`config.mk`:
```
export PLATFORM = asap7
export DESIGN_NAME = spi_mux_guarded_flat
export DESIGN_NICKNAME = d
export VERILOG_FILES = /design/src/rtl/spi_mux_guarded_if.sv /design/src/rtl/spi_mux_guarded.sv /design/src/flat_wrapper.sv
export SDC_FILE = /design/constraint.sdc
export NUM_CORES = 1
export LEC_CHECK = 0
export ABC_CLOCK_PERIOD_IN_PS = 680
export BUFFER_PORTS_ARGS = -buffer_cell BUFx2_ASAP7_75t_R
export CORE_MARGIN = 1.5
export CORE_UTILIZATION = 56
export CORNER = WC
export CTS_CLUSTER_DIAMETER = 15
export DETAILED_ROUTE_END_ITERATION = 8
export PLACE_DENSITY = 0.85
export SYNTH_ARGS = -nofsm -noshare
export SYNTH_HDL_FRONTEND = slang
export SYNTH_SLANG_ARGS = --single-unit
```
`constraint.sdc`:
```
# times in ps, capacitances in fF
create_clock -name clk -period 680 [get_ports clk]
set_input_delay 68 -clock clk [delete_from_list [all_inputs] [get_ports clk]]
set_output_delay 68 -clock clk [all_outputs]
set_load 1 [all_outputs]
```
`src/rtl/spi_mux_guarded_if.sv`:
```
// Master-side SPI bus of spi_mux_guarded (csb/sclk/mosi toward the mux, miso back).
// Optional feature macro of the mux: SPI_MUX_MISO_SYNC_EN.
interface spi_mux_guarded_if;
    logic csb;
    logic sclk;
    logic mosi;
    logic miso;

    modport master (output csb, output sclk, output mosi, input miso);
    modport slave  (input csb, input sclk, input mosi, output miso);
endinterface

```
`src/rtl/spi_mux_guarded.sv`:
```
// SPI slave multiplexer with break-before-make guard, idle-deferred switching and override channel.
// Optional: define SPI_MUX_MISO_SYNC_EN to put a two-flop synchronizer in front of the miso register.
module spi_mux_guarded #(
    parameter int unsigned N_SLV     = 4,
    parameter int unsigned ADR_W     = 2,
    parameter int unsigned CPOL      = 0,
    parameter int unsigned GUARD_CYC = 4,
    parameter int unsigned OVR_CH    = 0
) (
    input  logic               clk,
    input  logic               rst,
    input  logic [ADR_W-1:0]   slv_adr,
    spi_mux_guarded_if.slave   m,
    output logic [N_SLV-1:0]   s_csb,
    output logic [N_SLV-1:0]   s_sclk,
    output logic [N_SLV-1:0]   s_mosi,
    input  logic [N_SLV-1:0]   s_miso,
    input  logic               i_hold,
    input  logic               i_csb,
    input  logic               i_sclk,
    input  logic               i_mosi,
    output logic               busy,
    output logic [ADR_W-1:0]   sel,
    output logic               err
);

    localparam int unsigned GuardEff = (GUARD_CYC < 1) ? 1 : GUARD_CYC;
    localparam int unsigned CntW     = (GuardEff > 1) ? $clog2(GuardEff) : 1;
    localparam logic [CntW-1:0] CntInit = CntW'(GuardEff - 1);
    localparam logic CpolBit = (CPOL != 0);

    typedef enum logic [1:0] {StIdle, StGuard, StConn} state_e;

    state_e            state_q, state_d;
    logic [ADR_W-1:0]  tgt_q, tgt_d;
    logic [CntW-1:0]   cnt_q, cnt_d;
    logic              err_q, err_d;
    logic              miso_q;
    logic [N_SLV-1:0]  csb_q, sclk_q, mosi_q;
    logic [N_SLV-1:0]  csb_d, sclk_d, mosi_d;
    logic              adr_ok, fwd, miso_src;

    assign adr_ok = (32'(slv_adr) < N_SLV);

    always_comb begin
        state_d = state_q;
        tgt_d   = tgt_q;
        cnt_d   = cnt_q;
        err_d   = err_q;
        unique case (state_q)
            StIdle: begin
                if (!m.csb || !adr_ok) begin
                    err_d = 1'b1;
                end else begin
                    tgt_d   = slv_adr;
                    cnt_d   = CntInit;
                    state_d = StGuard;
                end
            end
            StGuard: begin
                // A master starting a transfer mid-guard aborts the switch entirely.
                if (!m.csb || !adr_ok) begin
                    err_d   = 1'b1;
                    state_d = StIdle;
                end else if (slv_adr != tgt_q) begin
                    tgt_d = slv_adr;
                    cnt_d = CntInit;
                end else if (cnt_q == '0) begin
                    state_d = StConn;
                end else begin
                    cnt_d = cnt_q - 1'b1;
                end
            end
            StConn: begin
                if (slv_adr != tgt_q && m.csb) state_d = StIdle;
            end
            default: state_d = StIdle;
        endcase
    end

    // Channels go idle on the same edge the FSM leaves CONN.
    assign fwd = (state_q == StConn) && (state_d == StConn);

    always_comb begin
        csb_d    = '1;
        sclk_d   = {N_SLV{CpolBit}};
        mosi_d   = '0;
        miso_src = 1'b0;
        for (int i = 0; i < int'(N_SLV); i++) begin
            if (tgt_q == ADR_W'(i)) begin
                miso_src = s_miso[i];
                if (fwd) begin
                    csb_d[i]  = m.csb;
                    sclk_d[i] = m.sclk;
                    mosi_d[i] = m.mosi;
                end
            end
        end
    end

    always_ff @(posedge clk or posedge rst) begin
        if (rst) begin
            state_q <= StIdle;
            tgt_q   <= '0;
            cnt_q   <= '0;
            err_q   <= 1'b0;
            csb_q   <= '1;
            sclk_q  <= {N_SLV{CpolBit}};
            mosi_q  <= '0;
        end else begin
            state_q <= state_d;
            tgt_q   <= tgt_d;
            cnt_q   <= cnt_d;
            err_q   <= err_d;
            csb_q   <= csb_d;
            sclk_q  <= sclk_d;
            mosi_q  <= mosi_d;
        end
    end

`ifdef SPI_MUX_MISO_SYNC_EN
    logic [1:0] sync_q;

    always_ff @(posedge clk or posedge rst) begin
        if (rst) begin
            sync_q <= '0;
            miso_q <= 1'b0;
        end else if (state_q == StConn) begin
            sync_q <= {sync_q[0], miso_src};
            miso_q <= sync_q[1];
        end else begin
            sync_q <= '0;
            miso_q <= 1'b0;
        end
    end
`else
    always_ff @(posedge clk or posedge rst) begin
        if (rst) begin
            miso_q <= 1'b0;
        end else begin
            miso_q <= (state_q == StConn) ? miso_src : 1'b0;
        end
    end
`endif

    // Initializer override bypasses the registers so it works even while rst is held.
    always_comb begin
        s_csb  = csb_q;
        s_sclk = sclk_q;
        s_mosi = mosi_q;
        if (i_hold) begin
            s_csb[OVR_CH]  = i_csb;
            s_sclk[OVR_CH] = i_sclk;
            s_mosi[OVR_CH] = i_mosi;
        end
    end

    assign m.miso = miso_q;
    assign busy   = (state_q != StConn);
    assign sel    = tgt_q;
    assign err    = err_q;

endmodule

```
`src/flat_wrapper.sv`:
```
// flat-port wrapper written by rule: the top's interface ports become plain ports
module spi_mux_guarded_flat 
#(
    parameter int unsigned N_SLV     = 4,
    parameter int unsigned ADR_W     = 2,
    parameter int unsigned CPOL      = 0,
    parameter int unsigned GUARD_CYC = 4,
    parameter int unsigned OVR_CH    = 0
)
  (clk, rst, slv_adr, s_csb, s_sclk, s_mosi, s_miso, i_hold, i_csb, i_sclk, i_mosi, busy, sel, err, m_csb, m_sclk, m_mosi, m_miso);
  spi_mux_guarded_if m_i ();
  input  logic clk;
  input  logic rst;
  input  logic [ADR_W-1:0] slv_adr;
  output logic [N_SLV-1:0] s_csb;
  output logic [N_SLV-1:0] s_sclk;
  output logic [N_SLV-1:0] s_mosi;
  input  logic [N_SLV-1:0] s_miso;
  input  logic i_hold;
  input  logic i_csb;
  input  logic i_sclk;
  input  logic i_mosi;
  output logic busy;
  output logic [ADR_W-1:0] sel;
  output logic err;
  input wire logic [$bits(m_i.csb)-1:0] m_csb;
  input wire logic [$bits(m_i.sclk)-1:0] m_sclk;
  input wire logic [$bits(m_i.mosi)-1:0] m_mosi;
  output wire logic [$bits(m_i.miso)-1:0] m_miso;
  assign m_i.csb = m_csb;
  assign m_i.sclk = m_sclk;
  assign m_i.mosi = m_mosi;
  assign m_miso = m_i.miso;
  spi_mux_guarded #(.N_SLV(N_SLV), .ADR_W(ADR_W), .CPOL(CPOL), .GUARD_CYC(GUARD_CYC), .OVR_CH(OVR_CH)) u_core (.clk(clk), .rst(rst), .slv_adr(slv_adr), .m(m_i), .s_csb(s_csb), .s_sclk(s_sclk), .s_mosi(s_mosi), .s_miso(s_miso), .i_hold(i_hold), .i_csb(i_csb), .i_sclk(i_sclk), .i_mosi(i_mosi), .busy(busy), .sel(sel), .err(err));
endmodule
```
==> metrics.txt <==
Area Overhead vs Synth=22.9%; Finish-stage setup viols=0; register cell area after layout=7.58 µm²; area of all placed cells without fillers=17.7 µm²; worst endpoint required time=612 ps; sink of the worst hold path=u_core.mosi_q[3]; top_reg_cell synth=DFFASRHQNx1_ASAP7_75t_R; Crit path buffers/inverters=3; transition at the pin with the smallest max-transition slack=273 ps; slowest cell delay on critical path=121 ps; cells along the critical path=INVx1 > AND2x2 > INVx2 > BUFx2; # rows=18; static leakage=161 nW; post-cts gate resize count=0; share of power burned in the clock network=0.346; type of the worst setup path=register to output port; endpoint type of the worst setup path=output port; Gate power share=0.176; switching power share of the total=0.306; Cells after Synth=97; endpoint of the lowest-slack register-to-register path=u_core.sclk_q[0]; clock skew after layout=6.58 ps; total detailed-routing wirelength=253 µm; routed vias/inst=5.53; maximum capacitance violations=0; maximum vdd drop=0.00124 V; count of state elements after synthesis=20; floorplan die area=65.2 µm²; routability congestion estimate from global placement=0.492; Top-Level Pins=32; cell family with most CP delay=flip-flops; clock tree from TritonCTS=built; Min Clock Period, post-route=394 ps; signal arrival time at the worst endpoint=326 ps; clock network latency to the later pin of the worst-skew pair=67 ps; # DRC=0; grt total ovfl=0; CTS Hold Bufs=0; worst-case hold slack=22.0 ps; Avg WL per Cell=1.46 µm; Cell Pwr Density=2480 mW/mm²; Pint=0.0303 mW; RSZ-0062 raised after global routing=no; Final HPWL DP=206 µm; ratio of cells with drive above 1 in the final layout=0.350; proportion of register bits with asynchronous set or reset after synthesis=1.00; Worst Hold Class=input pin to register; vias in the first global route=909; buffers from clock root to sink, at most=2; drt first pass iters=2; CTS buffer count=3; number of I/O port buffers=31; combined global-route utilization of all metal layers=0.0498; CTS Root Cell=BUFx2_ASAP7_75t_R; number of synthesis warnings=1; number of nets still failing antenna checks after routing=0; Total Nets Final=153; floorplan core area=24.4 µm²; critical path depth=4; mean post-synth cell area=0.149 µm²; overall via count from detail_route=956; first-pass GRT wire length=430 µm; switching power=0.0134 mW; Min-Delay Path Depth=2; placed instance area=17.3 µm²; multi-input logic area=4.59 µm²; number of distinct library cell variants in the gate-level netlist after synthesis=29; status=complete, no violations; post-synthesis sequential area ratio=0.526; starting DRC count in detailed routing=60; Tcrit/Tclk final=0.579; setup total negative slack=0 ps; maximum number of pins on one net before global-route repair=21; share of power burned in registers=0.478; clock slew at reported path FFs=52 ps; most used cells in the layout excluding fill and tap cells=BUFx2_ASAP7_75t_R (34), DFFASRHQNx1_ASAP7_75t_R (20), TIEHIx1_ASAP7_75t_R (20), INVx1_ASAP7_75t_R (17), AND5x1_ASAP7_75t_R (6); hold path start=m_mosi; count of final hold-check violations=0; final core area utilization=0.726; Crit-path slowest cell=DFFASRHQNx1_ASAP7_75t_R; Critical Path Source Type=register; sinks on the clock net=20; effective utilization at floorplan=0.591; Worst R2R Setup Slack=304 ps; Post-CTS Setup Bufs=0; worst-path maximum fanout=11; vertical die dimension=8.07 µm; r2r startpoint=u_core.sel[0]; die width=8.07 µm; leading cell type in the layout, fill and taps excluded=BUFx2_ASAP7_75t_R; Max-slew headroom=0.146; Worst R2R Path Depth=3; max-slew violation count=0; n_diodes=0; area of the mapped netlist=14.4 µm²; number of H-tree levels=1; fill cell instance count of the final layout=130; timing-limited maximum frequency=2540 MHz
Yosys cell counts, types with 2 or more instances:
cell type,n,share of area
NOR2x1_ASAP7_75t_R,4,0.024
XOR2x1_ASAP7_75t_R,2,0.024
BUFx6f_ASAP7_75t_R,2,0.020
AO21x1_ASAP7_75t_R,5,0.030
AOI21x1_ASAP7_75t_R,2,0.016
INVx1_ASAP7_75t_R,17,0.052
AND4x1_ASAP7_75t_R,2,0.014
AND3x1_ASAP7_75t_R,2,0.012
OA21x2_ASAP7_75t_R,2,0.014
BUFx2_ASAP7_75t_R,10,0.051
AND2x2_ASAP7_75t_R,3,0.018
AND5x1_ASAP7_75t_R,6,0.049
NAND2x1_ASAP7_75t_R,2,0.012
OR4x1_ASAP7_75t_R,4,0.028
DFFASRHQNx1_ASAP7_75t_R,20,0.53
worst max-delay path by stage:
| stage | from | endpoint | slack, ps |
|---|---|---|---|
| 2_1_floorplan | u_core.sel[1] | u_core.m.miso | 381 |
| 3_3_place_gp | u_core.sel[0] | u_core.sclk_q[2] | 318 |
| 3_5_place_dp | u_core.sel[0] | u_core.mosi_q[2] | 312 |
| 4_1_cts | u_core.state_q[1] | busy | 286 |
| 5_1_grt | u_core.state_q[1] | busy | 272 |
| 6_report | u_core.state_q[1] | busy | 286 |
per-layer routing:
metal  vias to the layer above  GRT usage  wire (µm)
M7                           -          0          0
M6                           0          0          0
M5                           0     0.0271         19
M4                          22     0.0180         23
M3                          68      0.108        130
M2                         501     0.0896         79
M1                         365          -          -
registers in the layout, indices dropped and copies added, names as in the netlist:
name and count:
u_core.state_q 2, u_core.mosi_q 4, u_core.m.miso 1, u_core.err 1, u_core.sclk_q 4, u_core.cnt_q 2, u_core.csb_q 4, u_core.sel 2
power by group through the flow:
stage	clock network, mW	logic (mW)	registers, mW
after floorplan	0	0.00630	0.0208
after global placement	0	0.00752	0.0216
after detailed placement	0	0.00764	0.0216
after CTS	0.0154	0.00768	0.0210
after global routing	0.0162	0.00818	0.0210
final	0.0152	0.00772	0.0210
area by class of cell:
cell class              count  share of cell area
clock buffers               4              0.0222
flip-flops and latches     20               0.428
tie cells                  20              0.0493
repair buffers             31               0.127
multi-input cells          42               0.259
well taps                  36              0.0592
inverters                  20              0.0551
through the flow:
step | power, mW | std cells | setup WS [ps]
floorplan | 0.0271 | 116 | 381
global placement | 0.0291 | 169 | 318
detailed placement | 0.0292 | 169 | 312
CTS | 0.0440 | 173 | 286
global route | 0.0454 | 173 | 272
finish | 0.0439 | 173 | 286
cells by family after synthesis:
family                    after synthesis  synth area share
other                                   1           0.00303
xor gates and xnor gates                2            0.0243
buffers and inverters                  34             0.153
DFF                                    20             0.526
and+or+nand+nor                        25             0.174
AOI/OAI and AO/OA                      15             0.120
Power figures use the tool's default switching activity.
